===== src/rtl/parking_pkg.sv =====
// Shared definitions for the parking occupancy tracker: lane FSM states,
// beam sensor patterns and a small popcount helper.
package parking_pkg;

  localparam int unsigned ST_W = 3;

  localparam logic [ST_W-1:0] ST_IDLE = 3'd0;
  localparam logic [ST_W-1:0] ST_EN1  = 3'd1;
  localparam logic [ST_W-1:0] ST_EN2  = 3'd2;
  localparam logic [ST_W-1:0] ST_EN3  = 3'd3;
  localparam logic [ST_W-1:0] ST_EX1  = 3'd4;
  localparam logic [ST_W-1:0] ST_EX2  = 3'd5;
  localparam logic [ST_W-1:0] ST_EX3  = 3'd6;

  // Sensor pair encoded as {a, b}
  localparam logic [1:0] PAT_NONE = 2'b00;
  localparam logic [1:0] PAT_OUT  = 2'b10;
  localparam logic [1:0] PAT_BOTH = 2'b11;
  localparam logic [1:0] PAT_IN   = 2'b01;

  localparam int unsigned POP_IN_W  = 8;
  localparam int unsigned POP_OUT_W = 4;

  function automatic logic [POP_OUT_W-1:0] popcount(input logic [POP_IN_W-1:0] v);
    logic [POP_OUT_W-1:0] c;
    c = '0;
    for (int i = 0; i < int'(POP_IN_W); i++) begin
      c = c + POP_OUT_W'(v[i]);
    end
    return c;
  endfunction

endpackage


===== src/rtl/lane_direction_fsm.sv =====
// One lane: two-flop beam synchronizers, direction FSM and registered
// one-cycle enter/exit pulses on completed passages.
module lane_direction_fsm
  import parking_pkg::*;
(
  input  logic clk,
  input  logic reset_n,
  input  logic sens_a,
  input  logic sens_b,
  output logic car_enter,
  output logic car_exit
);

  logic [1:0]      sync1;
  logic [1:0]      sync2;
  logic [ST_W-1:0] state;
  logic [ST_W-1:0] next_state;
  logic            enter_c;
  logic            exit_c;

  always_ff @(posedge clk) begin
    if (!reset_n) begin
      sync1 <= 2'b00;
      sync2 <= 2'b00;
    end else begin
      sync1 <= {sens_a, sens_b};
      sync2 <= sync1;
    end
  end

  always_ff @(posedge clk) begin
    if (!reset_n) begin
      state     <= ST_IDLE;
      car_enter <= 1'b0;
      car_exit  <= 1'b0;
    end else begin
      state     <= next_state;
      car_enter <= enter_c;
      car_exit  <= exit_c;
    end
  end

  // Anything not listed (00 aborts, skipped steps) falls back to IDLE
  always_comb begin
    next_state = ST_IDLE;
    enter_c    = 1'b0;
    exit_c     = 1'b0;
    case (state)
      ST_IDLE: begin
        if (sync2 == PAT_OUT)     next_state = ST_EN1;
        else if (sync2 == PAT_IN) next_state = ST_EX1;
      end
      ST_EN1: begin
        if (sync2 == PAT_OUT)       next_state = ST_EN1;
        else if (sync2 == PAT_BOTH) next_state = ST_EN2;
      end
      ST_EN2: begin
        if (sync2 == PAT_BOTH)     next_state = ST_EN2;
        else if (sync2 == PAT_IN)  next_state = ST_EN3;
        else if (sync2 == PAT_OUT) next_state = ST_EN1;
      end
      ST_EN3: begin
        if (sync2 == PAT_IN)        next_state = ST_EN3;
        else if (sync2 == PAT_BOTH) next_state = ST_EN2;
        else if (sync2 == PAT_NONE) enter_c    = 1'b1;
      end
      ST_EX1: begin
        if (sync2 == PAT_IN)        next_state = ST_EX1;
        else if (sync2 == PAT_BOTH) next_state = ST_EX2;
      end
      ST_EX2: begin
        if (sync2 == PAT_BOTH)     next_state = ST_EX2;
        else if (sync2 == PAT_OUT) next_state = ST_EX3;
        else if (sync2 == PAT_IN)  next_state = ST_EX1;
      end
      ST_EX3: begin
        if (sync2 == PAT_OUT)       next_state = ST_EX3;
        else if (sync2 == PAT_BOTH) next_state = ST_EX2;
        else if (sync2 == PAT_NONE) exit_c     = 1'b1;
      end
      default: next_state = ST_IDLE;
    endcase
  end

endmodule


===== src/rtl/parking_occupancy_tracker.sv =====
// Multi-lane parking occupancy tracker: per-lane direction FSMs feed one
// shared saturating occupancy counter with capacity flags and sticky errors.
module parking_occupancy_tracker
  import parking_pkg::*;
#(
  parameter int unsigned NUM_LANES   = 2,
  parameter int unsigned CNT_W       = 4,
  parameter int unsigned CAPACITY    = 15,
  parameter int unsigned ALMOST_FULL = 12
) (
  input  logic                 clk,
  input  logic                 reset_n,
  input  logic [NUM_LANES-1:0] sens_a,
  input  logic [NUM_LANES-1:0] sens_b,
  input  logic                 clear,
  output logic [CNT_W-1:0]     count,
  output logic                 full,
  output logic                 empty,
  output logic                 almost_full,
  output logic [NUM_LANES-1:0] car_enter,
  output logic [NUM_LANES-1:0] car_exit,
  output logic                 err_ovf,
  output logic                 err_unf
);

  localparam int unsigned SUM_W = CNT_W + $clog2(NUM_LANES) + 2;

  logic [POP_OUT_W-1:0]    n_in;
  logic [POP_OUT_W-1:0]    n_out;
  logic signed [SUM_W-1:0] net_c;
  logic signed [SUM_W-1:0] sum_c;
  logic                    ovf_c;
  logic                    unf_c;
  logic [CNT_W-1:0]        count_next_c;

  for (genvar g = 0; g < int'(NUM_LANES); g++) begin : g_lane
    lane_direction_fsm u_lane (
      .clk       (clk),
      .reset_n   (reset_n),
      .sens_a    (sens_a[g]),
      .sens_b    (sens_b[g]),
      .car_enter (car_enter[g]),
      .car_exit  (car_exit[g])
    );
  end

  // Entries and exits of the same cycle cancel before clamping
  always_comb begin
    n_in         = popcount(POP_IN_W'(car_enter));
    n_out        = popcount(POP_IN_W'(car_exit));
    net_c        = $signed(SUM_W'(n_in)) - $signed(SUM_W'(n_out));
    sum_c        = $signed(SUM_W'(count)) + net_c;
    ovf_c        = sum_c > $signed(SUM_W'(CAPACITY));
    unf_c        = sum_c < $signed(SUM_W'(0));
    count_next_c = CNT_W'(sum_c);
    if (ovf_c) begin
      count_next_c = CNT_W'(CAPACITY);
    end else if (unf_c) begin
      count_next_c = '0;
    end
  end

  always_ff @(posedge clk) begin
    if (!reset_n) begin
      count   <= '0;
      err_ovf <= 1'b0;
      err_unf <= 1'b0;
    end else if (clear) begin
      count   <= '0;
      err_ovf <= 1'b0;
      err_unf <= 1'b0;
    end else begin
      count <= count_next_c;
      if (ovf_c) err_ovf <= 1'b1;
      if (unf_c) err_unf <= 1'b1;
    end
  end

  assign full        = (count == CNT_W'(CAPACITY));
  assign empty       = (count == '0);
  assign almost_full = (count >= CNT_W'(ALMOST_FULL));

endmodule


===== config.mk =====
export PLATFORM = asap7
export DESIGN_NAME = parking_occupancy_tracker
export DESIGN_NICKNAME = d
export VERILOG_FILES = /design/src/rtl/parking_pkg.sv /design/src/rtl/lane_direction_fsm.sv /design/src/rtl/parking_occupancy_tracker.sv
export SDC_FILE = /design/constraint.sdc
export NUM_CORES = 1
export LEC_CHECK = 0
export ABC_AREA = 1
export BUFFER_PORTS_ARGS = -buffer_cell BUFx2_ASAP7_75t_R
export CAP_MARGIN = 0
export CORE_MARGIN = 1.2
export CORE_UTILIZATION = 41
export CORNER = TC
export DETAILED_ROUTE_END_ITERATION = 6
export GPL_TIMING_DRIVEN = 0
export SYNTH_ARGS = -nofsm -noshare
export SYNTH_HDL_FRONTEND = slang
export SYNTH_SLANG_ARGS = --single-unit

===== constraint.sdc =====
# times in ps, capacitances in fF
create_clock -name clk -period 430 [get_ports clk]
set_input_delay 43 -clock clk [delete_from_list [all_inputs] [get_ports clk]]
set_output_delay 43 -clock clk [all_outputs]
set_load 0.5 [all_outputs]

==> results_dict.tcl, run 1 <==
set metrics [dict create \
    outcome "completed" \
    hold_viol 0 \
    ff2ff_setup_slack_ps 35 \
    yosysSeqAreaShare 0.3822 \
    worst-r2r-cell-count 10 \
    synth_warnings 1 \
    io_pins 20 \
    slew_headroom 0.6735 \
    crit_required_ps 464 \
    place.port_buffers 19 \
    place_congestion 0.4936 \
    synthCells 145 \
    die_w_um 9.083 \
    cts_resized 0 \
    timing.final.crit_period_ps 394.9 \
    syn_area_um2 18.31 \
    die_y_um 9.083 \
    p_sw_mw 0.02545 \
    worstHoldEndpoint "g_lane[1].u_lane.sync1[1]" \
    clock_path_buffers 2 \
    power_density_nw_per_um2 4808 \
    critical_path_class "register to register" \
    cp-end-kind "register" \
    area_growth_pct 18.16 \
    cp_top_family "adder cells" \
    start_util 0.4290 \
    hold_start "sens_a[1]" \
    overflow 0 \
    critPathBufInv 3 \
    slowest_stage "FAx1" \
    r2r_start "g_lane[1].u_lane.car_exit" \
    cts_tree "done" \
    routedWlPerCell_um 1.187 \
    num_rows 24 \
    critPathLaunchType "register" \
    skew_ps 4.984 \
    viasPerCell 5.082 \
    cp_slowest_stage_delay_ps 83 \
    worst_slew_pin_slew_ps 104.5 \
    pwr-share-seq 0.654 \
    setup_slack_ps 35.14 \
    hold_depth 2 \
    leakage_nw 19.72 \
    maxCapViolCount 0 \
    grt_pass1_vias 1131 \
    layout-drive-gt1-share 0.2924 \
    postSynthAreaPerCell_um2 0.1263 \
    internal_power_mw 0.07857 \
    h-tree-depth 1 \
    drt_first_iter_violations 11 \
    comb_power_share 0.074 \
    dr.pass1.iters 2 \
    dp_worst_setup_slack_ps -1.075 \
    vias 1113 \
    cts_sinks 24 \
    yosysUniqueCellTypes 27 \
    slew_violations 0 \
    setup_viol 0 \
    grt_start_max_net_pins 15 \
    async_flop_share 0 \
    root_buffer "BUFx2" \
    insertion_delay_ps 49 \
    synth_nets 154 \
    grt.total_usage 0.04415 \
    cts_buffers 3 \
    r2r-end "err_ovf" \
    path_cells "FAx1 -> BUFx3 -> XNOR2x2 -> NOR2x1 -> FAx1 -> INVx1 -> NAND2x1 -> AOI22x1 -> INVx1 -> OAI22x1" \
    ant_nets 0 \
    synth-seq-cells 24 \
    coreArea_um2 42.69 \
    die-area_um2 82.50 \
    fmax_mhz 2533 \
    ys.flop_type "DFFHQNx1" \
    routed_wl_um 260 \
    ir_drop_mv 1.151 \
    crit_arrival_ps 429 \
    dpl.hpwl_um 220.3 \
    p_sw_frac 0.2446 \
    final_nets 181 \
    diodes 0 \
    grt_pass1_wl_um 459 \
    hold_class "primary input to register" \
    critical_path_depth 10 \
    postPlaceCellArea_um2 21.10 \
    final_area_um2 21.64 \
    grt_setup_unrepaired "false" \
    path_clk_slew_ps 42 \
    drc 0 \
    crit_fanout 5 \
    pwr-share-clk 0.272 \
    min_period_over_period 0.9183 \
]
## cells in the final DEF (no fill, tap or decap), drive strengths merged, types with 2 or more instances in the layout
cell | netlist | layout
BUF | 6 | 31
INV | 29 | 30
DFFHQN | 24 | 24
NOR2 | 13 | 13
AOI21 | 11 | 11
NAND2 | 10 | 10
OAI21 | 6 | 6
AND3 | 6 | 6
OR3 | 6 | 6
XOR2 | 6 | 6
AO21 | 5 | 5
AND2 | 5 | 5
AND4 | 4 | 4
OA21 | 3 | 3
OAI22 | 2 | 2
FA | 2 | 2
## kinds of logic after synthesis
family                     Yosys count  share of synthesized area
AOI/OAI and AO/OA                   30                     0.1887
xor gates and xnor gates             7                    0.06290
adders and majority gates            2                    0.02229
buffers and inverters               35                    0.09793
DFF                                 24                     0.3822
and+or+nand+nor                     47                     0.2460
## worst register-to-register path, delay by kind of cell (launching register included)
kind / cells / stage delay [ps]
and+or+nand+nor: 2 / 39
xor gates and xnor gates: 1 / 31
buffers and inverters: 3 / 87
adders and majority gates: 2 / 117
AOI/OAI and AO/OA: 2 / 36
DFF: 1 / 70
## how the worst max path moves through the flow
stage | start | to | slack (ps)
6_report | g_lane[1].u_lane.car_exit | err_ovf | 35
5_1_grt | g_lane[1].u_lane.car_exit | err_ovf | 14
3_3_place_gp | g_lane[1].u_lane.car_enter | err_ovf | 6
4_1_cts | g_lane[1].u_lane.car_exit | err_ovf | 36
3_5_place_dp | g_lane[1].u_lane.car_enter | err_ovf | -1
2_1_floorplan | g_lane[1].u_lane.car_enter | err_ovf | 34
## cells in the mapped netlist, types with 4 or more instances
| cell type | n | area [um^2] |
|---|---|---|
| AND4x1 | 4 | 0.4082 |
| DFFHQNx1 | 24 | 6.998 |
| AOI21x1 | 11 | 1.283 |
| BUFx2 | 5 | 0.3645 |
| AO21x1 | 5 | 0.4374 |
| NOR2x1 | 13 | 1.137 |
| AND2x2 | 5 | 0.4374 |
| AND3x1 | 6 | 0.5249 |
| OAI21x1 | 6 | 0.6998 |
| OR3x1 | 6 | 0.5249 |
| INVx1 | 28 | 1.225 |
| NAND2x1 | 7 | 0.6124 |
| XOR2x2 | 4 | 0.6415 |
## layer usage
metal / GRT usage / wire length, um / vias to the layer above
M6: 0 / 0 / 0
M7: 0 / 0 / -
M1: - / - / 502
M5: 0.01554 / 6 / 0
M4: 0.01747 / 25 / 8
M3: 0.08756 / 126 / 39
M2: 0.09382 / 102 / 564
## timing repair
action,4_1_cts,5_1_grt
setup buffers,2,0
hold endpoints to repair,0,1
hold buffers,0,1
setup endpoints to repair,5,0
## flip-flops by register name (all words and copies together), names as in the netlist
register,flops
err_ovf,1
g_lane.u_lane.sync2,4
g_lane.u_lane.car_exit,2
err_unf,1
g_lane.u_lane.car_enter,2
g_lane.u_lane.state,6
g_lane.u_lane.sync1,4
count,4
## area by class of cell
cell class,count,area (um^2)
flip-flops and latches,24,6.998
well taps,48,1.400
multi-input cells,86,9.521
clock inverters,1,0.07290
inverters,29,1.283
fillers,219,21.05
plain buffers,6,0.5103
clock buffers,3,0.2187
repair buffers,22,1.633
## power by group through the flow
stage,sequential (mW),combinational (mW),clock [mW]
6_report,0.0681,0.00770,0.0283
5_1_grt,0.0682,0.00818,0.0304
4_1_cts,0.0681,0.00759,0.0290
3_5_place_dp,0.0711,0.00757,0
3_3_place_gp,0.0711,0.00748,0
2_1_floorplan,0.0709,0.00591,0
## metrics by stage
step	hold slack, ps	setup TNS [ps]	total power, mW	instances	utilization
floorplan	45.56	0	0.07682	145	-
global placement	48.94	0	0.07853	212	0.4942
detailed placement	49.12	-1.075	0.07864	212	0.4942
CTS	2.166	0	0.1047	218	0.5051
global route	0.1606	0	0.1067	219	0.5068
finish	3.442	0	0.1040	219	0.5068
(Power assumes the default switching activity.)
==> inputs of run 2 (changes only) <==
Settings changed: SYNTH_HIERARCHICAL from default to 1, SYNTH_MINIMUM_KEEP_SIZE from default to 0.
==> results_dict.tcl, run 2 <==
set metrics [dict create \
    ant_nets 0 \
    synth_warnings 34 \
    yosys.area_share.simple 0.3095 \
    crit_fanout 4 \
    start_util 0.4400 \
    postSynthAreaPerCell_um2 0.1222 \
    drt_first_iter_violations 26 \
    routedWlPerCell_um 1.235 \
    comb_power_share 0.100 \
    pwr-share-seq 0.631 \
    root_buffer "BUFx2" \
    synth_compound_area_frac 0.1589 \
    diodes 0 \
    yosys-top-cells-count "INVx1, DFFHQNx1, NAND2x1, AOI21x1" \
    insertion_delay_ps 50 \
    final_cell_mix "BUFx2, INVx1, DFFHQNx1" \
    ff2ff_setup_slack_ps 23 \
    final_nets 211 \
    layout-drive-gt1-share 0.3333 \
    place.port_buffers 19 \
    hold_class "primary input to register" \
    setup_slack_ps 22.57 \
    drt-m2-wl_um 133 \
    largest_reg_flops 6 \
    post-synth-top-count-cell "INVx1" \
    synthTopCellsByArea "DFFHQNx1, AOI21x1, NAND2x1" \
    internal_power_mw 0.07967 \
    io_pins 20 \
    grt_pass1_vias 1342 \
    coreArea_um2 47.75 \
    critical_path_class "register to register" \
    place_congestion 0.5220 \
    grt_start_max_net_pins 15 \
    cts_tree "done" \
    yosysTopAreaCell "DFFHQNx1" \
    crit_arrival_ps 459 \
    skew_ps 4.634 \
    ys.flop_type "DFFHQNx1" \
    die-area_um2 91.36 \
    outcome "completed" \
    p_sw_frac 0.2544 \
    hold_viol 0 \
    worst_slew_pin_slew_ps 93.75 \
    h-tree-depth 1 \
    synth_fa_ha_area_frac 0.01943 \
    fmax_mhz 2454 \
    wl_m4_um 24 \
    synth_nets 181 \
    dp_worst_setup_slack_ps 14.92 \
    dr.pass1.iters 2 \
    utilization 0.5154 \
    setup_viol 0 \
    synth_comb_area_leader "simple AND/OR/NAND/NOR gates" \
    grt_pass1_wl_um 551 \
    viasPerCell 5.414 \
    num_rows 25 \
    finalPower_mw 0.1069 \
    nFillCells 269 \
    synthCells 172 \
    pwr-share-clk 0.269 \
    ir_drop_mv 1.072 \
    yosysSeqAreaShare 0.3331 \
    die_w_um 9.558 \
    synth_xor_area_frac 0.04788 \
    grt_setup_unrepaired "false" \
    power_density_nw_per_um2 4342 \
    slew_violations 0 \
    grt.total_usage 0.04608 \
    overflow 0 \
    yosysUniqueCellTypes 26 \
    cts_buffers 3 \
    critPathLaunchType "register" \
    placed_cells 241 \
    vias 1359 \
    drc 0 \
    p_sw_mw 0.02718 \
    routed_wl_um 310 \
    timing.final.crit_period_ps 407.4 \
    seq_area_um2 6.998 \
    async_flop_share 0 \
    synth-seq-cells 24 \
    clock_path_buffers 2 \
    min_period_over_period 0.9475 \
    maxCapViolCount 0 \
    layout_commonest_cell "BUFx2" \
    netlist.area_leader.share 0.3331 \
    leakage_nw 23.35 \
    regMostFlops "g_lane.u_lane/state" \
    slew_headroom 0.7070 \
    dr_wl_m3_um 145 \
    crit_required_ps 481 \
    fin_setup_tns_ps 0 \
    cts_sinks 24 \
    cp-end-kind "register" \
    syn_area_um2 21.01 \
    final_cells 251 \
    die_y_um 9.558 \
    dpl.hpwl_um 257.2 \
    path_clk_slew_ps 42 \
    multiInputGateArea_um2 11.26 \
    area_growth_pct 17.14 \
]
==> run 2: logic make-up (layout without fill, tap and decap cells) <==
family | after synthesis | count (layout)
XOR/XNOR | 6 | 6
AO/OA/AOI/OAI | 31 | 31
buffers and inverters | 45 | 74
flip-flops | 24 | 24
AND/OR/NAND/NOR | 64 | 64
adder cells (fa/ha/maj) | 2 | 2
==> run 2: worst max-delay path, cell delays in order (launching register included) <==
cell,delay (ps)
DFFHQNx1,56
INVx1,16
INVx1,15
FAx1,92
XOR2x1,49
NAND2x2,25
INVx2,14
FAx1,34
AND4x1,51
INVx1,16
AND3x1,19
OA21x2,23
==> run 2: per-stage QoR <==
| step | hold slack [ps] | instance area, um^2 |
|---|---|---|
| after global placement | 49.11 | 23.85 |
| after global routing | 16.31 | 24.61 |
| after floorplan | 46.56 | 21.01 |
| after CTS | 2.101 | 24.14 |
| after detailed placement | 49.24 | 23.85 |
| final | 19.83 | 24.61 |
==> run 2: power groups by stage <==
stage | Clock, mW | Sequential, mW | Combinational [mW]
after floorplan | 0 | 0.0704 | 0.00821
after global placement | 0 | 0.0705 | 0.0100
after detailed placement | 0 | 0.0705 | 0.0101
after CTS | 0.0296 | 0.0675 | 0.0101
after global routing | 0.0317 | 0.0675 | 0.0113
final | 0.0287 | 0.0675 | 0.0107
==> run 2: final timing paths <==
path / start / to / cells past startpoint
setup / recovery: g_lane[1].u_lane/car_enter / count[2] / 11
hold / removal: reset_n / g_lane[1].u_lane/car_enter / 2
setup reg to reg: g_lane[1].u_lane/car_enter / count[2] / 11
hold reg to reg: g_lane[0].u_lane/sync1[1] / g_lane[0].u_lane/sync2[1] / 1
==> run 2: area by class of cell <==
| class | instances | share of cell area |
|---|---|---|
| multi-input cells | 103 | 0.4573 |
| clock buffers | 3 | 0.008886 |
| plain buffers | 6 | 0.03318 |
| flip-flops and latches | 24 | 0.2844 |
| well taps | 50 | 0.05924 |
| repair buffers | 25 | 0.07524 |
| inverters | 39 | 0.07879 |
| clock inverters | 1 | 0.002962 |
==> run 2: timing repair <==
| item | in CTS | in global routing |
|---|---|---|
| endpoints found under the hold margin | 0 | 4 |
| hold buffers | 0 | 4 |
| setup endpoints to repair | 0 | 2 |
| resized for setup | 0 | 0 |
| setup buffers | 0 | 2 |
==> run 2: layer usage <==
metal,vias up,track usage,part of all wire
M3,47,0.08673,0.47
M4,10,0.01644,0.077
M6,0,0,0
M5,0,0.01567,0.023
M1,588,-,-
M2,714,0.1054,0.43
M7,-,0,0
